`config.mk`:
```
export PLATFORM = asap7
export DESIGN_NAME = fcmp_pipe
export DESIGN_NICKNAME = d
export VERILOG_FILES = /design/src/rtl/fcmp_pipe.sv
export SDC_FILE = /design/constraint.sdc
export NUM_CORES = 1
export LEC_CHECK = 0
export BUFFER_PORTS_ARGS = -buffer_cell BUFx4_ASAP7_75t_R
export CAP_MARGIN = 10
export CORE_MARGIN = 1
export CORE_UTILIZATION = 62
export CORNER = TC
export CTS_BUF_LIST = BUFx8_ASAP7_75t_R BUFx16f_ASAP7_75t_R
export DETAILED_ROUTE_END_ITERATION = 8
export HOLD_SLACK_MARGIN = 12.0
export PLACE_DENSITY = 0.87
export SYNTH_ARGS = -nofsm -noshare
export SYNTH_HDL_FRONTEND = slang
export SYNTH_SLANG_ARGS = --single-unit
export TNS_END_PERCENT = 5
```
`constraint.sdc`:
```
# times in ps, capacitances in fF
create_clock -name clk -period 890 [get_ports clk]
set_input_delay 89 -clock clk [delete_from_list [all_inputs] [get_ports clk]]
set_output_delay 89 -clock clk [all_outputs]
set_load 3 [all_outputs]
```
`src/rtl/fcmp_pipe.sv`:
```
// Two-stage binary32 compare/select unit with valid/ready handshake on both sides.
// Stage 1 captures operands plus magnitude/sign flags; stage 2 forms the result and holds it.
module fcmp_pipe (
  input  logic        clk,
  input  logic        rst,
  input  logic        in_valid,
  output logic        in_ready,
  input  logic [2:0]  op,
  input  logic [31:0] x,
  input  logic [31:0] y,
  output logic        out_valid,
  input  logic        out_ready,
  output logic [31:0] res
);

  localparam logic [2:0] OP_FEQ  = 3'b000;
  localparam logic [2:0] OP_FLT  = 3'b001;
  localparam logic [2:0] OP_FLE  = 3'b010;
  localparam logic [2:0] OP_FMIN = 3'b011;
  localparam logic [2:0] OP_FMAX = 3'b100;

  logic        s1_valid;
  logic [31:0] s1_x;
  logic [31:0] s1_y;
  logic [2:0]  s1_op;
  logic        s1_mag_lt;
  logic        s1_mag_eq;
  logic        s1_sx;
  logic        s1_sy;

  logic        adv2;
  logic        accept;
  logic        lt;
  logic        eq;
  logic [31:0] res_nxt;

  assign adv2     = ~out_valid | out_ready;
  assign in_ready = ~s1_valid | adv2;
  assign accept   = in_valid & in_ready;

  always_ff @(posedge clk or posedge rst) begin
    if (rst) begin
      s1_valid  <= 1'b0;
      s1_x      <= 32'h0;
      s1_y      <= 32'h0;
      s1_op     <= 3'b000;
      s1_mag_lt <= 1'b0;
      s1_mag_eq <= 1'b0;
      s1_sx     <= 1'b0;
      s1_sy     <= 1'b0;
    end else if (accept) begin
      s1_valid  <= 1'b1;
      s1_x      <= x;
      s1_y      <= y;
      s1_op     <= op;
      s1_mag_lt <= x[30:0] < y[30:0];
      s1_mag_eq <= x[30:0] == y[30:0];
      s1_sx     <= x[31];
      s1_sy     <= y[31];
    end else if (adv2) begin
      s1_valid  <= 1'b0;
    end
  end

  // Sign-magnitude ordering: with both signs set, larger magnitude is smaller.
  always_comb begin
    lt      = 1'b0;
    eq      = s1_mag_eq & (s1_sx == s1_sy);
    res_nxt = 32'h0;
    case ({s1_sx, s1_sy})
      2'b10:   lt = 1'b1;
      2'b01:   lt = 1'b0;
      2'b11:   lt = ~s1_mag_lt & ~s1_mag_eq;
      default: lt = s1_mag_lt;
    endcase
    case (s1_op)
      OP_FEQ:  res_nxt = {31'b0, eq};
      OP_FLT:  res_nxt = {31'b0, lt};
      OP_FLE:  res_nxt = {31'b0, lt | eq};
      OP_FMIN: res_nxt = lt ? s1_x : s1_y;
      OP_FMAX: res_nxt = lt ? s1_y : s1_x;
      default: res_nxt = 32'h0;
    endcase
  end

  always_ff @(posedge clk or posedge rst) begin
    if (rst) begin
      out_valid <= 1'b0;
      res       <= 32'h0;
    end else if (adv2) begin
      out_valid <= s1_valid;
      if (s1_valid) begin
        res <= res_nxt;
      end
    end
  end

endmodule

```
After elaboration in Yosys (flattened, before gate mapping)

Cells that the tools add are included.

Div/mod/pow operators: 0
Multipliers: 0
Shift-type cells: 0
Reduce and logical (&&, ||, !) cells: 3
Add/sub/neg operators: 0
Bitwise logic cells: 10
Multiplexer cells: 6
$lt $le $gt $ge: 1
Equality and inequality tests: 9

Operators with widths:

| kind               | count |
|---|---|
| $pmux 32 s5        | 1 |
| $mux 32            | 2 |
| $eq 31x31->1       | 1 |
| $lt 31x31->1       | 1 |
| $eq 3x2->1 const B | 2 |
| $eq 2x2->1 const B | 2 |
| $not 1->1          | 4 |
| $and 1x1->1        | 3 |
| $eq 3x1->1 const B | 1 |
| $eq 3x3->1 const B | 1 |
| $logic_not 3->1    | 1 |
| $or 1x1->1         | 3 |
| $pmux 1 s3         | 1 |
| $eq 2x1->1 const B | 1 |
| $mux 1             | 2 |
| $reduce_and 2->1   | 1 |
| $reduce_bool 2->1  | 1 |
| $eq 1x1->1         | 1 |

Bits in writable memories: 0
Logic and storage cells: 39
Bits of input ports: 71
Bits in latches: 0
Output and inout port bits: 34
Flip-flop bits (word level): 105
Memory bits (read-only): 0
Memories kept: 0

Longest topological paths before layout

Gate-level depths: netlist of the first run.

Word-level depth: 5
Mapped depth: 8
Depth with buffers taken out: 6

Worst setup path before layout of the first run

Ideal clock, no wire load.

Path kind: input -> register
From: in out_ready
To: reg s1_y[31]
Arrival: 248.3 ps
Setup time: 18.8 ps
Slack: 622.9 ps
Path buffers: 3
Stages: 6
Data required time: 871.2 ps
Cells stage by stage: OR3x1 -> BUFx3 -> NAND2x2 -> BUFx3 -> BUFx3 -> OA21x2

Longest elaborated chain between the ends: 3

RTL lines:

| element                | RTL line | RTL |
|---|---|---|
| start: declaration     | 12       | `input logic out_ready,` |
| $or 1x1->1             | 37       | `assign adv2 = ~out_valid \| out_ready;` |
| $or 1x1->1             | 38       | `assign in_ready = ~s1_valid \| adv2;` |
| via in_ready           | 7        | `output logic in_ready,` |
| $and 1x1->1            | 39       | `assign accept = in_valid & in_ready;` |
| end signal: assignment | 54       | `s1_y <= y;` |
| end: declaration       | 24       | `logic [31:0] s1_y;` |

The timed path passes the listed nets, and every way through them passes these cells.
A chain may end at the register's enable or synchronous reset.

Worst setup path in the final report of the first run

From: reg s1_valid
To: reg s1_x[21]

Longest elaborated chain between the ends: 3

RTL lines:

| element                  | RTL line | RTL |
|---|---|---|
| start: declaration       | 22       | `logic s1_valid;` |
| start signal: assignment | 43       | `s1_valid <= 1'b0;` |
| start signal: assignment | 52       | `s1_valid <= 1'b1;` |
| start signal: assignment | 61       | `s1_valid <= 1'b0;` |
| $not 1->1                | 38       |  |
| $or 1x1->1               | 38       |  |
| $and 1x1->1              | 39       |  |
| end signal: assignment   | 44       | `s1_x <= 32'h0;` |
| end signal: assignment   | 53       | `s1_x <= x;` |
| end: declaration         | 23       | `logic [31:0] s1_x;` |

No other way between the ends.

==> results of run 1 <==
[routing by layer]
metal	vias up	track usage	wire (um)	share of wire
M7	-	0	0	0
M6	0	0	0	0
M5	0	0.03324	68	0.044
M4	76	0.03334	181	0.12
M3	418	0.2203	785	0.51
M2	3127	0.2280	501	0.33
M1	2123	-	-	-
[critical path: stages (launching register included)]
cell,delay (ps)
DFFASRHQNx1,72
OR3x1,53
NAND2x2,87
BUFx6f,71
OA21x2,51
[area by class of cell]
cell class / instances / area, um2 / share of cell area
repair buffers: 107 / 10.94 / 0.1097
well taps: 84 / 2.449 / 0.02458
tie cells: 103 / 4.505 / 0.04522
flip-flops and latches: 103 / 39.05 / 0.3919
clock buffers: 10 / 1.750 / 0.01756
multi-input cells: 341 / 37.19 / 0.3733
clock inverters: 5 / 0.3208 / 0.003219
inverters: 78 / 3.441 / 0.03453
[synthesized netlist by cell type (4+ instances only)]
master         n
AND2x2         6
AND3x1         4
AND4x1         4
AO21x1         9
AO221x1        5
AO22x1         7
AO32x1         4
BUFx2         15
BUFx3          7
DFFASRHQNx1  103
INVx1         78
NAND2x1      101
OA211x2        9
OA21x2       102
OA22x2         4
OAI21x1        5
OAI22x1       31
OR3x1          7
XNOR2x2       14
XOR2x2         6
[flip-flops by register name, summed over array words and instances (netlist names)]
name / cells
res: 32
s1_x: 32
s1_y: 32
s1_op: 3
out_valid: 1
s1_mag_eq: 1
s1_mag_lt: 1
s1_valid: 1
[path summary, 6_finish.rpt]
check / start / endpoint / slack, ps / depth (start not counted)
max: s1_valid$_DFFE_PP0P_ / s1_x[21]$_DFFE_PP0P_ / 467 / 4
min: out_ready / out_valid$_DFFE_PP0P_ / 49 / 2
max reg2reg: s1_valid$_DFFE_PP0P_ / s1_x[21]$_DFFE_PP0P_ / 467 / 4
min reg2reg: res[31]$_DFFE_PP0P_ / res[31]$_DFFE_PP0P_ / 58 / 1
max in group asynchronous: rst / s1_x[18]$_DFFE_PP0P_ / 688 / 3
min in group asynchronous: rst / s1_x[15]$_DFFE_PP0P_ / 62 / 2
[metrics by stage]
step | worst slack, ps | std cells
after floorplan | 527.2 | 655
after global placement | 463.5 | 816
after detailed placement | 460.6 | 816
after CTS | 500.9 | 831
after global routing | 483.4 | 831
final | 466.6 | 831
[where the power goes]
group | leakage, nW | total, W | switching, W | internal [W]
clock | 2.69 | 0.0000836 | 0.0000436 | 0.0000400
sequential | 19.0 | 0.000170 | 0.0000205 | 0.000149
combinational | 43.8 | 0.000134 | 0.0000637 | 0.0000702
[kinds of logic after synthesis]
kind of cell               after synthesis  share of synthesized area
and+or+nand+nor                        130                     0.1398
buffers and inverters                  108                    0.07905
DFF                                    103                     0.4715
adders and majority gates                1                   0.001585
xor gates and xnor gates                22                    0.04296
AOI/OAI and AO/OA                      188                     0.2646
other                                    1                  0.0005282
==> flow_metrics.tcl, run 1 <==
set metrics [dict create \
    synthToLayoutAreaGrowth_pct 20.32 \
    power_w 0.0003871 \
    drc 0 \
    arrival_ps 459 \
    outcome "finished, final reports clean" \
    cts_buffers 9 \
    finalMaxSlewViolations 0 \
    cap_viol_max_count 0 \
    ir_worst_vdd_mv 1.583 \
    coreArea_um2 130.4 \
    hold_viol 0 \
    grt_max_degree 100 \
    h-tree-depth 3 \
    clkTransAtPathRegs_ps 20 \
    crit_fanout 99 \
    period_share 0.4757 \
    hp-class "input port to register" \
    drt-pass1-iter-count 4 \
    final_nets 814 \
    grtUsageTotal 0.1050 \
    ys_warn_count 1 \
    io_pins 105 \
    grt_pass1_vias 5418 \
    critPathKind "register to register" \
    synthTopCellsByArea "DFFASRHQNx1 47%, OA21x2 13%, NAND2x1 11%" \
    portBuffers 104 \
    ys_seq_elements 103 \
    cp.required_ps 926 \
    die_w_um 13.56 \
    antenna_cells 0 \
    drt-wirelength-per-cell_um 1.848 \
    ctsRootBufferMaster "BUFx8" \
    gp_congestion 0.5763 \
    die_area_um2 183.8 \
    drtAntennaViolNets 0 \
    insertion_delay_ps 55 \
    cts_resized 0 \
    viasPerCell 6.912 \
    finalSetupViolCount 0 \
    maxSlewHeadroom 0.2360 \
    design_area_um2 99.64 \
    ys_async_sr_fraction 1.000 \
    fillers 649 \
    cts_tree "done" \
    dp_hpwl_um 1120 \
    grt_pass1_wl_um 2495 \
    synth.yosys.seq_area_share 0.4715 \
    drive_above_1_share 0.3614 \
    synth_cell_types 36 \
    globalRouteOverflowTotal 0 \
    finClkSkew_ps 4.507 \
    fp.dieH_um 13.56 \
    clockBufferDepth 2 \
    place_area_um2 97.57 \
    power_leakage_nw 65.40 \
    hold_buffers 0 \
    tightest_slew_ps 244.5 \
    layout_min_cycle_time_ps 423.4 \
    tns_ps 0 \
    postSynthAreaPerCell_um2 0.1498 \
    final_common_cell "BUFx4" \
    crit_path_end_kind "register" \
    post-route-util 0.7639 \
    grt_setup_unrepaired "no" \
    drt-total-wl_um 1536 \
    synth_top_flop_cell "DFFASRHQNx1" \
    cts_num_sinks 103 \
    yosysTopAreaCell "DFFASRHQNx1" \
    fmax_ghz 2.362 \
    start_util 0.6349 \
    yosysTopAreaCellShare 0.4715 \
    postCtsSetupBuffers 0 \
    syn_area_um2 82.81 \
    startpoint_type "register" \
    rows 42 \
    vias 5744 \
    syn_inst 553 \
    initialDrtViolationCount 148 \
    p_per_area_mw_per_mm2 3885 \
    fin_hold_ws_ps 48.64 \
    layout_common_cells "104 x BUFx4, 103 x DFFASRHQNx1, 103 x TIEHIx1" \
]
No activity file was read; power rests on OpenSTA's default activity.
==> run 2, diff against run 1 <==
- CORE_UTILIZATION: 62 -> 52
- PLACE_DENSITY: 0.87 -> 0.79
- clock period: 890 -> 370 ps (I/O delays scaled with it)
==> flow_metrics.tcl, run 2 (same netlist as run 1, synthesis figures left out) <==
set metrics [dict create \
    cts_tree "done" \
    insertion_delay_ps 55 \
    seq_area_um2 39.05 \
    coreArea_um2 156.3 \
    initialDrtViolationCount 173 \
    cts_buffers 9 \
    hold_viol 0 \
    arrival_ps 352 \
    hold_buffers 19 \
    grt_pass1_vias 5568 \
    io_pins 105 \
    layout_min_cycle_time_ps 314.4 \
    cts_resized 0 \
    synthToLayoutAreaGrowth_pct 25.85 \
    layout_setup_ws_ps 55.58 \
    final_nets 862 \
    gp_congestion 0.5640 \
    outcome "finished, final reports clean" \
    slowest_stage "DFFASRHQNx1" \
    intPower_w 0.0006477 \
    layout_common_cells "104 x BUFx4, 103 x DFFASRHQNx1, 103 x TIEHIx1" \
    globalRouteOverflowTotal 0 \
    ctsRootBufferMaster "BUFx8" \
    die_area_um2 213.7 \
    crit_path_end_kind "register" \
    clkTransAtPathRegs_ps 19 \
    rows 46 \
    finClkSkew_ps 3.325 \
    vias 5858 \
    finalSetupViolCount 0 \
    combinationalPowerShare 0.347 \
    power_switching_w 0.0003121 \
    r2r_slack_ps 56 \
    p_per_area_mw_per_mm2 9211 \
    reg_top3 "res (32), s1_x (32), s1_y (32)" \
    start_util 0.5299 \
    power_w 0.0009599 \
    design_area_um2 104.2 \
    cp.required_ps 407 \
    postCtsSetupBuffers 0 \
    fillers 784 \
    drt-total-wl_um 1623 \
    period_share 0.8498 \
    fmax_ghz 3.180 \
    crit_fanout 12 \
    maxSlewHeadroom 0.5153 \
    multi_input_area_um2 37.19 \
    finalMaxSlewViolations 0 \
    drt-wirelength-per-cell_um 1.828 \
    startpoint_type "register" \
    clockBufferDepth 2 \
    grtUsageTotal 0.09519 \
    ir_worst_vdd_mv 3.085 \
    antenna_cells 0 \
    clockPowerShare 0.227 \
    pre_cts_slack_ps 61.90 \
    p_sw_frac 0.3252 \
    cpLargestDelayFamily "compound AO/OA/AOI/OAI gates" \
    portBuffers 104 \
    cts_num_sinks 103 \
    cpMostUsedCell "OA21x2" \
    critPathBufInv 1 \
    tns_ps 0 \
    grt_max_degree 73 \
    fp.dieH_um 14.62 \
    drive_above_1_share 0.4020 \
    final_common_cell "BUFx4" \
    tightest_slew_ps 155.1 \
    grt_setup_unrepaired "no" \
    drt-pass1-iter-count 4 \
    drtAntennaViolNets 0 \
    max_stage_delay_ps 80 \
    place_area_um2 98.97 \
    critical_path.cell_chain "AOI21x1, NOR2x1, OA21x2, BUFx6f, OAI22x1, OA21x2" \
    power_leakage_nw 70.63 \
    cap_viol_max_count 0 \
    hp-class "input port to register" \
    grt_pass1_wl_um 2622 \
    drc 0 \
    critPathKind "register to register" \
    viasPerCell 6.597 \
    die_w_um 14.62 \
    m3_wirelength_um 827 \
    seq_power_share 0.426 \
    wl_m4_um 157 \
    h-tree-depth 3 \
    m2Wirelength_um 556 \
    dp_hpwl_um 1212 \
]
-- run 2: cell count changes in the layout (fill, tap and decap cells not counted), sizes merged --
cell  delta
BUF     +50
INV      -1
-- run 2: power by group through the flow --
stage | clock, W | combinational, W | sequential [W]
detailed placement | 0 | 0.000326 | 0.000415
finish | 0.000218 | 0.000333 | 0.000409
global route | 0.000229 | 0.000349 | 0.000413
floorplan | 0 | 0.000245 | 0.000409
CTS | 0.000220 | 0.000330 | 0.000409
global placement | 0 | 0.000322 | 0.000415
-- run 2: metrics by stage --
step | std cells | utilization | hold WS [ps]
2_1_floorplan | 655 | - | 33.77
3_3_place_gp | 832 | 0.6333 | 57.94
3_5_place_dp | 832 | 0.6333 | 57.99
4_1_cts | 867 | 0.6571 | 12.03
5_1_grt | 888 | 0.6669 | 11.90
6_report | 888 | 0.6669 | 13.96
-- run 2: final cells by class --
type | instances | area share
flip-flops and latches | 103 | 0.3746
multi-input cells | 341 | 0.3569
repair buffers | 155 | 0.1441
tie cells | 103 | 0.04323
inverters | 78 | 0.03302
well taps | 92 | 0.02574
clock buffers | 12 | 0.02015
clock inverters | 4 | 0.002238
-- run 2: routing by layer --
metal / track usage / vias up / part of all wire
M1: - / 2219 / -
M2: 0.2084 / 3222 / 0.34
M3: 0.1958 / 343 / 0.51
M4: 0.02420 / 74 / 0.097
M5: 0.03782 / 0 / 0.050
M6: 0 / 0 / 0
M7: 0 / - / 0
-- run 2: final timing paths --
path | startpoint | endpoint | cells after the start
worst max-delay path | s1_y[31]$_DFFE_PP0P_ | res[7]$_DFFE_PP0P_ | 6
worst min-delay path | x[17] | s1_x[17]$_DFFE_PP0P_ | 2
worst max register to register | s1_y[31]$_DFFE_PP0P_ | res[7]$_DFFE_PP0P_ | 6
worst min register to register | s1_valid$_DFFE_PP0P_ | out_valid$_DFFE_PP0P_ | 1
max in group asynchronous | rst | res[0]$_DFFE_PP0P_ | 4
min in group asynchronous | rst | s1_y[13]$_DFFE_PP0P_ | 3
-- run 2: worst reg2reg max path: cells and delay by family, from the launching register on --
family,cells,stage delay [ps]
AOI/OAI and AO/OA,4,140
and+or+nand+nor,1,35
buffers and inverters,1,42
DFF,1,80
==> run 3, diff against run 2 <==
- clock period: 370 -> 270 ps (I/O delays scaled with it)
==> flow_metrics.tcl, run 3 (same netlist as run 1, synthesis figures left out) <==
set metrics [dict create \
    portBuffers 104 \
    outcome "finished, final reports clean" \
    drt-total-wl_um 1638 \
    reg_top3 "res (32), s1_x (32), s1_y (32)" \
    post-route-util 0.6834 \
    cts_num_sinks 103 \
    synthToLayoutAreaGrowth_pct 28.96 \
    cts_tree "done" \
    initialDrtViolationCount 183 \
    maxSlewHeadroom 0.3468 \
    startpoint_type "register" \
    max_stage_delay_ps 60 \
    final_common_cell "BUFx4" \
    finClkSkew_ps 4.190 \
    layout_setup_ws_ps 6.116 \
    grt_setup_unrepaired "no" \
    vias 6027 \
    antenna_cells 0 \
    tightest_slew_ps 209.0 \
    critical_path.cell_chain "INVx1, OR3x1, OR3x1, OA21x2, BUFx10, OAI22x1, OA21x2" \
    gp_congestion 0.5530 \
    drt-wirelength-per-cell_um 1.775 \
    cap_viol_max_count 0 \
    coreArea_um2 156.3 \
    hp-class "input port to async pin" \
    globalRouteOverflowTotal 0 \
    finalMaxSlewViolations 0 \
    startpoint "s1_op[2]$_DFFE_PP0P_" \
    io_pins 105 \
    rr_endpoint "res[17]$_DFFE_PP0P_" \
    fmax_ghz 3.790 \
    clockBufferDepth 2 \
    p_per_area_mw_per_mm2 12320 \
    fin_hold_ws_ps 12.08 \
    insertion_delay_ps 56 \
    grt_max_degree 104 \
    crit_fanout 16 \
    die_w_um 14.62 \
    cts_buffers 9 \
    slowest_stage "DFFASRHQNx1" \
    hold_viol 0 \
    drc 0 \
    r2r_cells 7 \
    rows 46 \
    tns_ps 0 \
    die_area_um2 213.7 \
    grtUsageTotal 0.09616 \
    drtAntennaViolNets 0 \
    arrival_ps 301 \
    critPathKind "register to register" \
    dp_hpwl_um 1168 \
    fp.dieH_um 14.62 \
    viasPerCell 6.530 \
    ir_worst_vdd_mv 4.023 \
    grt_pass1_vias 5655 \
    drive_above_1_share 0.4296 \
    ctsRootBufferMaster "BUFx8" \
    grt_pass1_wl_um 2675 \
    cp.required_ps 307 \
    crit_end "res[17]$_DFFE_PP0P_" \
    power_leakage_nw 73.26 \
    r2r_slack_ps 6 \
    period_share 0.9773 \
    crit_path_end_kind "register" \
    h-tree-depth 3 \
    layout_min_cycle_time_ps 263.9 \
    clkTransAtPathRegs_ps 19 \
    layout_common_cells "104 x BUFx4, 103 x DFFASRHQNx1, 103 x TIEHIx1" \
    final_nets 897 \
    finalSetupViolCount 0 \
    pre_cts_slack_ps 11.26 \
    drt-pass1-iter-count 4 \
    start_util 0.5299 \
    r2r-start "s1_op[2]$_DFFE_PP0P_" \
]
-- run 3: worst min path at each step --
stage,startpoint,endpoint,slack (ps),depth (start not counted)
6_report,rst,s1_x[1]$_DFFE_PP0P_,12,3
5_1_grt,y[11],s1_y[11]$_DFFE_PP0P_,16,3
4_1_cts,y[11],s1_y[11]$_DFFE_PP0P_,16,3
3_3_place_gp,out_ready,out_valid$_DFFE_PP0P_,48,2
2_1_floorplan,out_ready,out_valid$_DFFE_PP0P_,24,1
3_5_place_dp,out_ready,out_valid$_DFFE_PP0P_,48,2
-- run 3: cell type report --
type,count,area (um2)
tie,103,4.505
tap,92,2.683
multi-input combinational,341,37.25
timing repair buffer,190,17.70
inverter,78,3.441
clock buffer,10,1.750
clock inverter,6,0.4228
sequential,103,39.05
fill,759,49.47
-- run 3: power breakdown --
group          switching [W]  leakage, nW  internal, W  total, W
registers          0.0000652         19.0     0.000491  0.000556
clock network       0.000153         2.82     0.000134  0.000287
logic               0.000221         51.5     0.000252  0.000472
total               0.000439         73.3     0.000877   0.00132
-- run 3: worst max-delay path: cells and delay by family (launching register included) --
family / cells / cell delay [ps]
compound gates: 3 / 65
buf+inv: 2 / 48
flops: 1 / 60
simple gates: 2 / 68
-- run 3: per-layer routing --
layer,track usage,up-vias,wire [um]
M7,0,-,0
M6,0,0,0
M5,0.03161,0,72
M4,0.02606,75,148
M3,0.1976,380,825
M2,0.2154,3283,592
M1,-,2289,-
-- run 3: timing repair --
item	in CTS	in global routing
endpoints found under the hold margin	69	0
endpoints found under the setup margin	0	10
hold buffers	70	0
setup buffers	0	0
resized for setup	0	2
-- run 3: metrics by stage --
stage,instance area (um2),total power [W],std cells
floorplan,87.29,0.0008948,655
global placement,99.41,0.001013,837
detailed placement,99.41,0.001019,837
CTS,106.7,0.001317,923
global route,106.8,0.001357,923
finish,106.8,0.001316,923
